**config.mk**
```make
export PLATFORM = asap7
export DESIGN_NAME = rain_column_scheduler
export DESIGN_NICKNAME = d
export VERILOG_FILES = /design/src/rtl/rain_pkg.sv /design/src/rtl/lfsr8.sv /design/src/rtl/rain_column_scheduler.sv
export SDC_FILE = /design/constraint.sdc
export NUM_CORES = 2
export LEC_CHECK = 0
export ABC_AREA = 1
export BUFFER_PORTS_ARGS = -buffer_cell BUFx2_ASAP7_75t_R
export CORE_ASPECT_RATIO = 0.75
export CORE_MARGIN = 1
export CORE_UTILIZATION = 40
export CORNER = BC
export DETAILED_ROUTE_END_ITERATION = 10
export PLACE_DENSITY = 0.53
export SETUP_SLACK_MARGIN = 20.0
export SLEW_MARGIN = 0
export SYNTH_ARGS = -nofsm -noshare
export SYNTH_HDL_FRONTEND = slang
export SYNTH_SLANG_ARGS = --single-unit
```
**constraint.sdc**
```tcl
# times in ps, capacitances in fF
create_clock -name clk -period 630 [get_ports clk]
set_clock_uncertainty 20 [all_clocks]
set_input_delay 94.5 -clock clk [delete_from_list [all_inputs] [get_ports clk]]
set_output_delay 94.5 -clock clk [all_outputs]
set_load 1 [all_outputs]
```
**src/rtl/rain_pkg.sv**
```systemverilog
`default_nettype none
// ============================================================================
// Module   : rain_pkg
// Brief    : Shared constants, slot record and sweep FSM encoding for the
//            glyph-rain column scheduler.
// Revision : 1.0
// ============================================================================
package rain_pkg;

    localparam int DEF_NUM_COLS = 80;
    localparam int DEF_ROWS     = 40;
    localparam int DEF_TRAIL    = 8;

    // Feedback taps b7^b5^b4^b3
    localparam logic [7:0] LFSR_TAPS = 8'hB8;

    typedef struct packed {
        logic       active;
        logic [5:0] head;
        logic [1:0] speed;
        logic [1:0] phase;
    } slot_t;

    typedef enum logic [1:0] {
        ST_IDLE  = 2'd0,
        ST_SWEEP = 2'd1,
        ST_DONE  = 2'd2
    } sched_state_t;

endpackage
`default_nettype wire

```
**src/rtl/lfsr8.sv**
```systemverilog
`default_nettype none
// ============================================================================
// Module   : lfsr8
// Brief    : 8-bit Fibonacci LFSR that advances only when step is high.
// Revision : 1.0
// ============================================================================
module lfsr8
    import rain_pkg::*;
(
    input  logic       clk,
    input  logic       rst_n,
    input  logic       step,
    input  logic [7:0] seed,
    output logic [7:0] q
);

    always_ff @(posedge clk) begin
        if (!rst_n) begin
            q <= seed;
        end else if (step) begin
            q <= {q[6:0], ^(q & LFSR_TAPS)};
        end
    end

endmodule
`default_nettype wire

```
**src/rtl/rain_column_scheduler.sv**
```systemverilog
`default_nettype none
// ============================================================================
// Module   : rain_column_scheduler
// Brief    : Per-column drop slots swept once per frame, plus a registered
//            trail-distance query port for the pixel pipeline.
// Revision : 1.0
// ============================================================================
module rain_column_scheduler
    import rain_pkg::*;
#(
    parameter int         NUM_COLS = DEF_NUM_COLS,
    parameter int         ROWS     = DEF_ROWS,
    parameter int         TRAIL    = DEF_TRAIL,
    parameter logic [7:0] SEED     = 8'hA5
) (
    input  logic        clk,
    input  logic        rst_n,
    input  logic        frame_tick,
    input  logic        enable,
    input  logic [3:0]  density,
    input  logic [6:0]  rd_col,
    input  logic [5:0]  rd_row,
    output logic        rd_hit,
    output logic [2:0]  rd_dist,
    output logic        rd_head,
    output logic        busy,
    output logic        overrun,
    output logic [10:0] frame_cnt
);

    localparam logic [6:0] LAST_IDX  = 7'(NUM_COLS - 1);
    localparam logic [6:0] COL_LIMIT = 7'(NUM_COLS);
    localparam logic [5:0] HEAD_MAX  = 6'(ROWS + TRAIL - 1);
    localparam logic [5:0] TRAIL_LEN = 6'(TRAIL);

    sched_state_t r_state;
    sched_state_t w_state_next;
    logic [6:0]   r_idx;
    logic         w_sweep;
    logic         w_done;
    logic         w_tick_go;
    logic [7:0]   w_lfsr;
    logic         w_unused_lfsr;
    slot_t        r_slots [NUM_COLS];
    slot_t        w_cur;
    slot_t        w_upd;
    logic         w_rd_active;
    logic [5:0]   w_rd_head;
    logic [5:0]   w_rd_t;
    logic         w_rd_hit;

    assign w_tick_go     = frame_tick & enable;
    assign w_unused_lfsr = ^w_lfsr[7:6];

    lfsr8 u_lfsr (
        .clk   (clk),
        .rst_n (rst_n),
        .step  (w_sweep),
        .seed  (SEED),
        .q     (w_lfsr)
    );

    always_ff @(posedge clk) begin
        if (!rst_n) begin
            r_state <= ST_IDLE;
        end else begin
            r_state <= w_state_next;
        end
    end

    always_comb begin
        w_state_next = r_state;
        case (r_state)
            ST_IDLE:  if (w_tick_go) w_state_next = ST_SWEEP;
            ST_SWEEP: if (r_idx == LAST_IDX) w_state_next = ST_DONE;
            ST_DONE:  w_state_next = ST_IDLE;
            default:  w_state_next = ST_IDLE;
        endcase
    end

    always_comb begin
        busy    = (r_state != ST_IDLE);
        w_sweep = (r_state == ST_SWEEP);
        w_done  = (r_state == ST_DONE);
    end

    // Ticks that arrive during SWEEP or DONE are dropped but remembered
    always_ff @(posedge clk) begin
        if (!rst_n) begin
            r_idx     <= '0;
            frame_cnt <= '0;
            overrun   <= 1'b0;
        end else begin
            if (!busy && w_tick_go) begin
                r_idx <= '0;
            end else if (w_sweep) begin
                r_idx <= r_idx + 7'd1;
            end
            if (w_done) begin
                frame_cnt <= frame_cnt + 11'd1;
            end
            if (busy && w_tick_go) begin
                overrun <= 1'b1;
            end
        end
    end

    always_comb begin
        w_cur = (r_idx < COL_LIMIT) ? r_slots[r_idx] : '0;
        w_upd = w_cur;
        if (w_cur.active) begin
            if (w_cur.phase == w_cur.speed) begin
                w_upd.phase = 2'd0;
                if (w_cur.head == HEAD_MAX) begin
                    w_upd.active = 1'b0;
                end else begin
                    w_upd.head = w_cur.head + 6'd1;
                end
            end else begin
                w_upd.phase = w_cur.phase + 2'd1;
            end
        end else if (w_lfsr[3:0] < density) begin
            w_upd.active = 1'b1;
            w_upd.head   = 6'd0;
            w_upd.speed  = w_lfsr[5:4];
            w_upd.phase  = 2'd0;
        end
    end

    always_ff @(posedge clk) begin
        if (!rst_n) begin
            for (int i = 0; i < NUM_COLS; i++) begin
                r_slots[i] <= '0;
            end
        end else if (w_sweep) begin
            r_slots[r_idx] <= w_upd;
        end
    end

    // The query reads the pre-edge array, so a same-cycle write is not visible
    always_comb begin
        w_rd_active = 1'b0;
        w_rd_head   = '0;
        if (rd_col < COL_LIMIT) begin
            w_rd_active = r_slots[rd_col].active;
            w_rd_head   = r_slots[rd_col].head;
        end
        w_rd_t   = w_rd_head - rd_row;
        w_rd_hit = w_rd_active && (w_rd_head >= rd_row) && (w_rd_t < TRAIL_LEN);
    end

    always_ff @(posedge clk) begin
        if (!rst_n) begin
            rd_hit  <= 1'b0;
            rd_dist <= '0;
            rd_head <= 1'b0;
        end else begin
            rd_hit  <= w_rd_hit;
            rd_dist <= w_rd_hit ? w_rd_t[2:0] : 3'd0;
            rd_head <= w_rd_hit && (w_rd_t == 6'd0);
        end
    end

endmodule
`default_nettype wire

```
Yosys cells after proc, flatten, opt, wreduce, memory -nomap -nowiden:

Memory sizes are Yosys's and may differ from the RTL's. A register that Yosys moved wholly into a read port is not among the register bits.
Cells that the tools add are included.

* $add $sub $neg: 5
* order comparisons: 5
* eq/ne operators: 7
* multiplexer cells: 23
* bitwise gates (word level): 2
* reductions and logical operators: 14

Operators by type and width (number)
* 2-to-1 mux 7 bit: 5
* 2-to-1 mux 11 bit: 3
* < comparator 7 bit, second input constant: 2
* 2-to-1 mux 6 bit: 2
* adder 11 x 1 -> 11 bit, second input constant: 1
* OR reduction 11 bit: 1
* 2-to-1 mux 2 bit: 5
* XOR reduction 8 bit: 1
* adder 7 x 1 -> 7 bit, second input constant: 1
* == test 7 bit, second input constant: 1
* 2-to-1 mux 1 bit: 7
* adder 6 x 1 -> 6 bit, second input constant: 1
* == test 6 bit, second input constant: 1
* greater-or-equal comparator 6 bit: 1
* logical NOT 6 bit: 1
* < comparator 6 x 4 -> 1 bit, second input constant: 1
* subtractor 6 bit: 1
* logical AND 1 bit: 5
* < comparator 4 bit: 1
* != test 2 bit, second input constant: 2
* case mux 2 bit (2 select lines): 1
* AND reduction 2 bit: 2
* adder 2 x 1 -> 2 bit, second input constant: 1
* == test 2 x 1 -> 1 bit, second input constant: 1
* 8 further kinds: 8

* register bits after elaboration: 34
* memory bits (writable): 880
* input port bits: 21
* output and inout port bits: 18
* word-level logic and storage cells: 65
* memories: 1

Memories
* r_slots: depth 80, width 11, rd ports 2, clocked after Yosys merged registers in 1, wr ports 80, line rain_column_scheduler.sv:44 `slot_t r_slots [NUM_COLS];`

Logic depth before layout (Yosys ltp):

* depth after elaboration: 7
* mapped depth: 23
* gate-level depth less buffers: 19

Modules after synthesis:

A second synthesis with hierarchy kept.

* cells, all modules: 9645
* area, all modules: 1188.153 µm²

Modules (own cells, without submodules)
* rain_column_scheduler: times used 1, cells each 9605, area each 1182.453 µm², sequential area each 420.196 µm²
* lfsr8: times used 1, cells each 40, area each 5.701 µm², sequential area each 2.333 µm²

Worst setup path before layout:

OpenSTA, ideal clock, no wires.

* path kind: input -> register
* from: in rd_col[0]
* to: reg rd_dist[0]
* library setup time: 12.2 ps
* arrival time: 470.1 ps
* required time: 597.8 ps
* slack: 127.7 ps
* cell stages on the path: 22
* buffers on the path: 5
* cell sequence: BUFx2 -> INVx1 -> BUFx2 -> BUFx2 -> BUFx2 -> BUFx2 -> AO21x1 -> OA211x2 -> OA21x2 -> NOR2x1 -> OAI21x1 -> AO21x1 -> NAND2x1 -> NOR2x1 -> FAx1 -> INVx1 -> FAx1 -> NAND2x1 -> AOI21x1 -> NAND2x1 -> NAND2x1 -> NOR3x1

* word-level cells in the longest chain between the ends: 6
* elaborated cells between the ends (all ways): 10
* those cells by class: add/sub (1); order compare (3); mux (2); reduce/logical (3); memory (1)

Ends and longest elaborated chain
* start: declaration: line rain_column_scheduler.sv:21 `input logic [6:0] rd_col,`
* memory (80 x 11 bit) or < comparator 7 bit (tied branches)
* 2-to-1 mux 6 bit: line rain_column_scheduler.sv:144 `if (rd_col < COL_LIMIT) begin`
* subtractor 6 bit or greater-or-equal comparator 6 bit (tied branches): line rain_column_scheduler.sv:148, rain_column_scheduler.sv:149
* < comparator 6 x 4 -> 1 bit or logical AND 1 bit (tied branches): line rain_column_scheduler.sv:149 `w_rd_hit = w_rd_active && (w_rd_head >= rd_row) && (w_rd_t < TRAIL_LEN);`
* logical AND 1 bit: line rain_column_scheduler.sv:149
* AND reduction 2 bit (no source line)
* end signal: assignment: line rain_column_scheduler.sv:159 `rd_dist <= w_rd_hit ? w_rd_t[2:0] : 3'd0;`
* end: declaration: line rain_column_scheduler.sv:24 `output logic [2:0] rd_dist,`

Parallel ways exist; a longest one is shown, timed or not.
A chain may end at the register's enable or synchronous reset.

==> flow_metrics.env <==
export IMPL_fillCellCount=13200
export IMPL_cts_tree="built"
export IMPL_initial_core_util_pct=40.2
export IMPL_min_period_ps=605
export IMPL_grt_usage_pct=12.7
export IMPL_max_freq_ghz=1.65
export IMPL_die_h_um=47.6
export IMPL_core_um2=2750
export IMPL_startpoint_type="flop"
export IMPL_synth_commonest_cells="1449 x DFFHQNx1, 1119 x AO21x1, 956 x NOR2x1, 903 x OAI21x1, 835 x INVx1"
export IMPL_rsz0062_at_grt="false"
export IMPL_p_switching_mw=1.94
export IMPL_clk_pin_slew_ps=16
export IMPL_clkLatencyLatePin_ps=92
export IMPL_synth_xor_area_share_pct=0.116
export IMPL_drive_above_1_share_pct=14.5
export IMPL_drt_iter0_drc=1393
export IMPL_fin_crit_sh_pct=96.1
export IMPL_synthTopCellsByArea="DFFHQNx1 38%, OAI21x1 9.5%, AO21x1 8.8%"
export IMPL_globalplace_congestion=0.599
export IMPL_ir_worst_vdd_uv=4600
export IMPL_hold_viol=0
export IMPL_wl_m2_mm=14.6
export IMPL_numCtsBuffers=77
export IMPL_clock_sinks=1449
export IMPL_ys_seq_area_share_pct=38.1
export IMPL_row_count=168
export IMPL_via_per_inst=8.71
export IMPL_drc=0
export IMPL_grt_max_degree=94
export IMPL_synthToLayoutAreaGrowth_pct=3.68
export IMPL_dieArea_um2=2990
export IMPL_yosysMostFrequentCell="DFFHQNx1"
export IMPL_final_nets=8547
export IMPL_wire_per_inst_um=3.59
export IMPL_synth_cells=8746
export IMPL_combPwrFrac_pct=11.8
export IMPL_worst_setup_path_end_kind="flop"
export IMPL_synth_compound_area_share_pct=33.8
export IMPL_synth_nets=8769
export IMPL_synth_cell_types=39
export IMPL_timing_final_ws_setup_ps=24.6
export IMPL_n_antenna_cell=0
export IMPL_dr_pass1_iters=5
export IMPL_status="completed"
export IMPL_internal_power_mw=5.72
export IMPL_yosysTopAreaCell="DFFHQNx1"
export IMPL_synth_comb_area_leader="compound AO/OA/AOI/OAI gates"
export IMPL_ys_warn_count=1
export IMPL_pin_count=39
export IMPL_maxSlewHeadroom_pct=20.2
export IMPL_finalMaxSlewViolations=0
export IMPL_hold_path_class="reg2reg"
export IMPL_overflow=0
export IMPL_root_buffer="BUFx16f"
export IMPL_maxCapViolCount=0
export IMPL_dp_hpwl_mm=22.1
export IMPL_yosys_area_share_simple_pct=20.0
export IMPL_synth_top_area_share_pct=38.1
export IMPL_worstMarginPinSlew_ps=255
export IMPL_ant_nets=0
export IMPL_place_ws_ps=66.5
export IMPL_setup_viol=0
export IMPL_syn_avg_cell_area_um2=0.127
export IMPL_seq_power_share_pct=45.3
export IMPL_crit_required_ps=685
export IMPL_async_reset_ff_share_pct=0
export IMPL_fp_dieW_um=62.8
export IMPL_arrival_ps=660
export IMPL_clkPwrFrac_pct=43.0
export IMPL_ys_ff_latch=1449
export IMPL_synthFlopType="DFFHQNx1"
export IMPL_cts_htree_levels=3
export IMPL_worstPathMaxFanout=61
export IMPL_crit_type="reg2reg"
export IMPL_clockBufferDepth=3
export IMPL_drt_total_wl_mm=32.7
export IMPL_final_util_pct=41.7
export IMPL_grt_pass1_wl_mm=45.7
export IMPL_powerDensity_nw_per_um2=6670
export IMPL_timing_setup_tns_ps=0
export IMPL_syn_area_um2=1110
export IMPL_wl_m4_mm=3.65
export IMPL_p_leak_nw=746
export IMPL_io_buffers=38
export IMPL_synth_adder_area_share_pct=0.0368
export IMPL_m3_length_mm=14.0
export IMPL_switching_share_pct=25.3
export IMPL_vias=79200
export IMPL_grt_pass1_vias=66800
state kept, by name (all words and copies together), names as in the netlist, named ones only:
register,count
r_idx,7
rd_head,1
r_state,2
frame_cnt,11
overrun,1
u_lfsr.q,8
r_slots,1408
rd_dist,3
rd_hit,1
worst max-delay path: stages (launching register included):
cell and delay [ps]:
DFFHQNx3 75, BUFx6f 26, BUFx16f 25, NAND2x1 42, AOI21x1 15, OAI21x1 13, AOI21x1 14, OAI21x1 23
AOI21x1 18, INVx1 16, AOI21x1 12, NOR2x1 20, NOR3x2 22, NAND3x2 17, NOR3x1 18, AOI21x1 64
BUFx6f 31, OAI22x1 17
cells in the final DEF, fill, tap and decap left out, types with 9 or more instances in the layout:
master / netlist / layout
DFFHQNx1: 1449 / 1444
AO21x1: 1119 / 1119
NOR2x1: 956 / 956
OAI21x1: 903 / 903
INVx1: 835 / 829
NAND2x1: 786 / 784
AOI21x1: 538 / 538
OAI22x1: 378 / 378
OR2x2: 284 / 284
AND2x2: 275 / 275
OA21x2: 192 / 192
BUFx3: 146 / 168
AO22x1: 155 / 155
BUFx6f: 35 / 95
BUFx24: 0 / 84
AND3x1: 79 / 79
BUFx2: 382 / 61
NAND3x1: 59 / 59
AOI211x1: 56 / 56
OR3x1: 15 / 15
BUFx12: 0 / 11
OA211x2: 10 / 10
INVx3: 1 / 9
layout make-up:
type	instances	area (um2)	share of cell area, %
flip-flops and latches	1449	423	36.8
multi-input cells	5848	598	52.0
inverters	840	37.3	3.24
clock inverters	17	2.14	0.187
well taps	506	14.8	1.28
repair buffers	308	32.7	2.85
clock buffers	122	41.5	3.61
through the flow:
| stage | power (mW) | cells | hold WS (ps) | cell area, um2 |
|---|---|---|---|---|
| 3_3_place_gp | 4.48 | 8944 | 15.8 | 1100 |
| 5_1_grt | 7.81 | 9090 | 16.5 | 1150 |
| 3_5_place_dp | 4.48 | 8944 | 15.7 | 1100 |
| 6_report | 7.66 | 9090 | 15.8 | 1150 |
| 4_1_cts | 7.68 | 9088 | 6.60 | 1150 |
| 2_1_floorplan | 4.33 | 8746 | 14.8 | 1110 |
logic make-up after synthesis:
group,Yosys count
compound gates,3366
xor+xnor,8
fa+ha+maj,2
buf+inv,1449
flops,1449
simple gates,2472
power by group through the flow:
stage | Clock [mW] | Sequential, mW | Combinational (mW)
after floorplan | 0 | 3.59 | 0.739
after global placement | 0 | 3.59 | 0.887
after detailed placement | 0 | 3.59 | 0.888
after CTS | 3.32 | 3.47 | 0.889
after global routing | 3.41 | 3.46 | 0.929
final | 3.29 | 3.47 | 0.902
metal layers:
layer | GRT usage, % | part of all wire, %
M2 | 34.2 | 45
M3 | 22.5 | 43
M7 | 0 | 0
M6 | 0 | 0.0031
M4 | 4.22 | 11
M5 | 1.28 | 1.3
worst paths after layout:
kind	startpoint	to	slack, ps	cells after the start
worst max-delay path	flop	r_slots[25][7]	25	17
worst max register to register	flop	r_slots[25][7]	25	17
worst min register to register	r_slots[117][8]	r_slots[117][8]	16	1
worst min-delay path	r_slots[117][8]	r_slots[117][8]	16	1
repair_timing:
item	in CTS	in global routing
setup buffers	0	0
hold endpoints to repair	2	0
resized for setup	0	0
hold buffers	5	0
(Power assumes the default switching activity.)
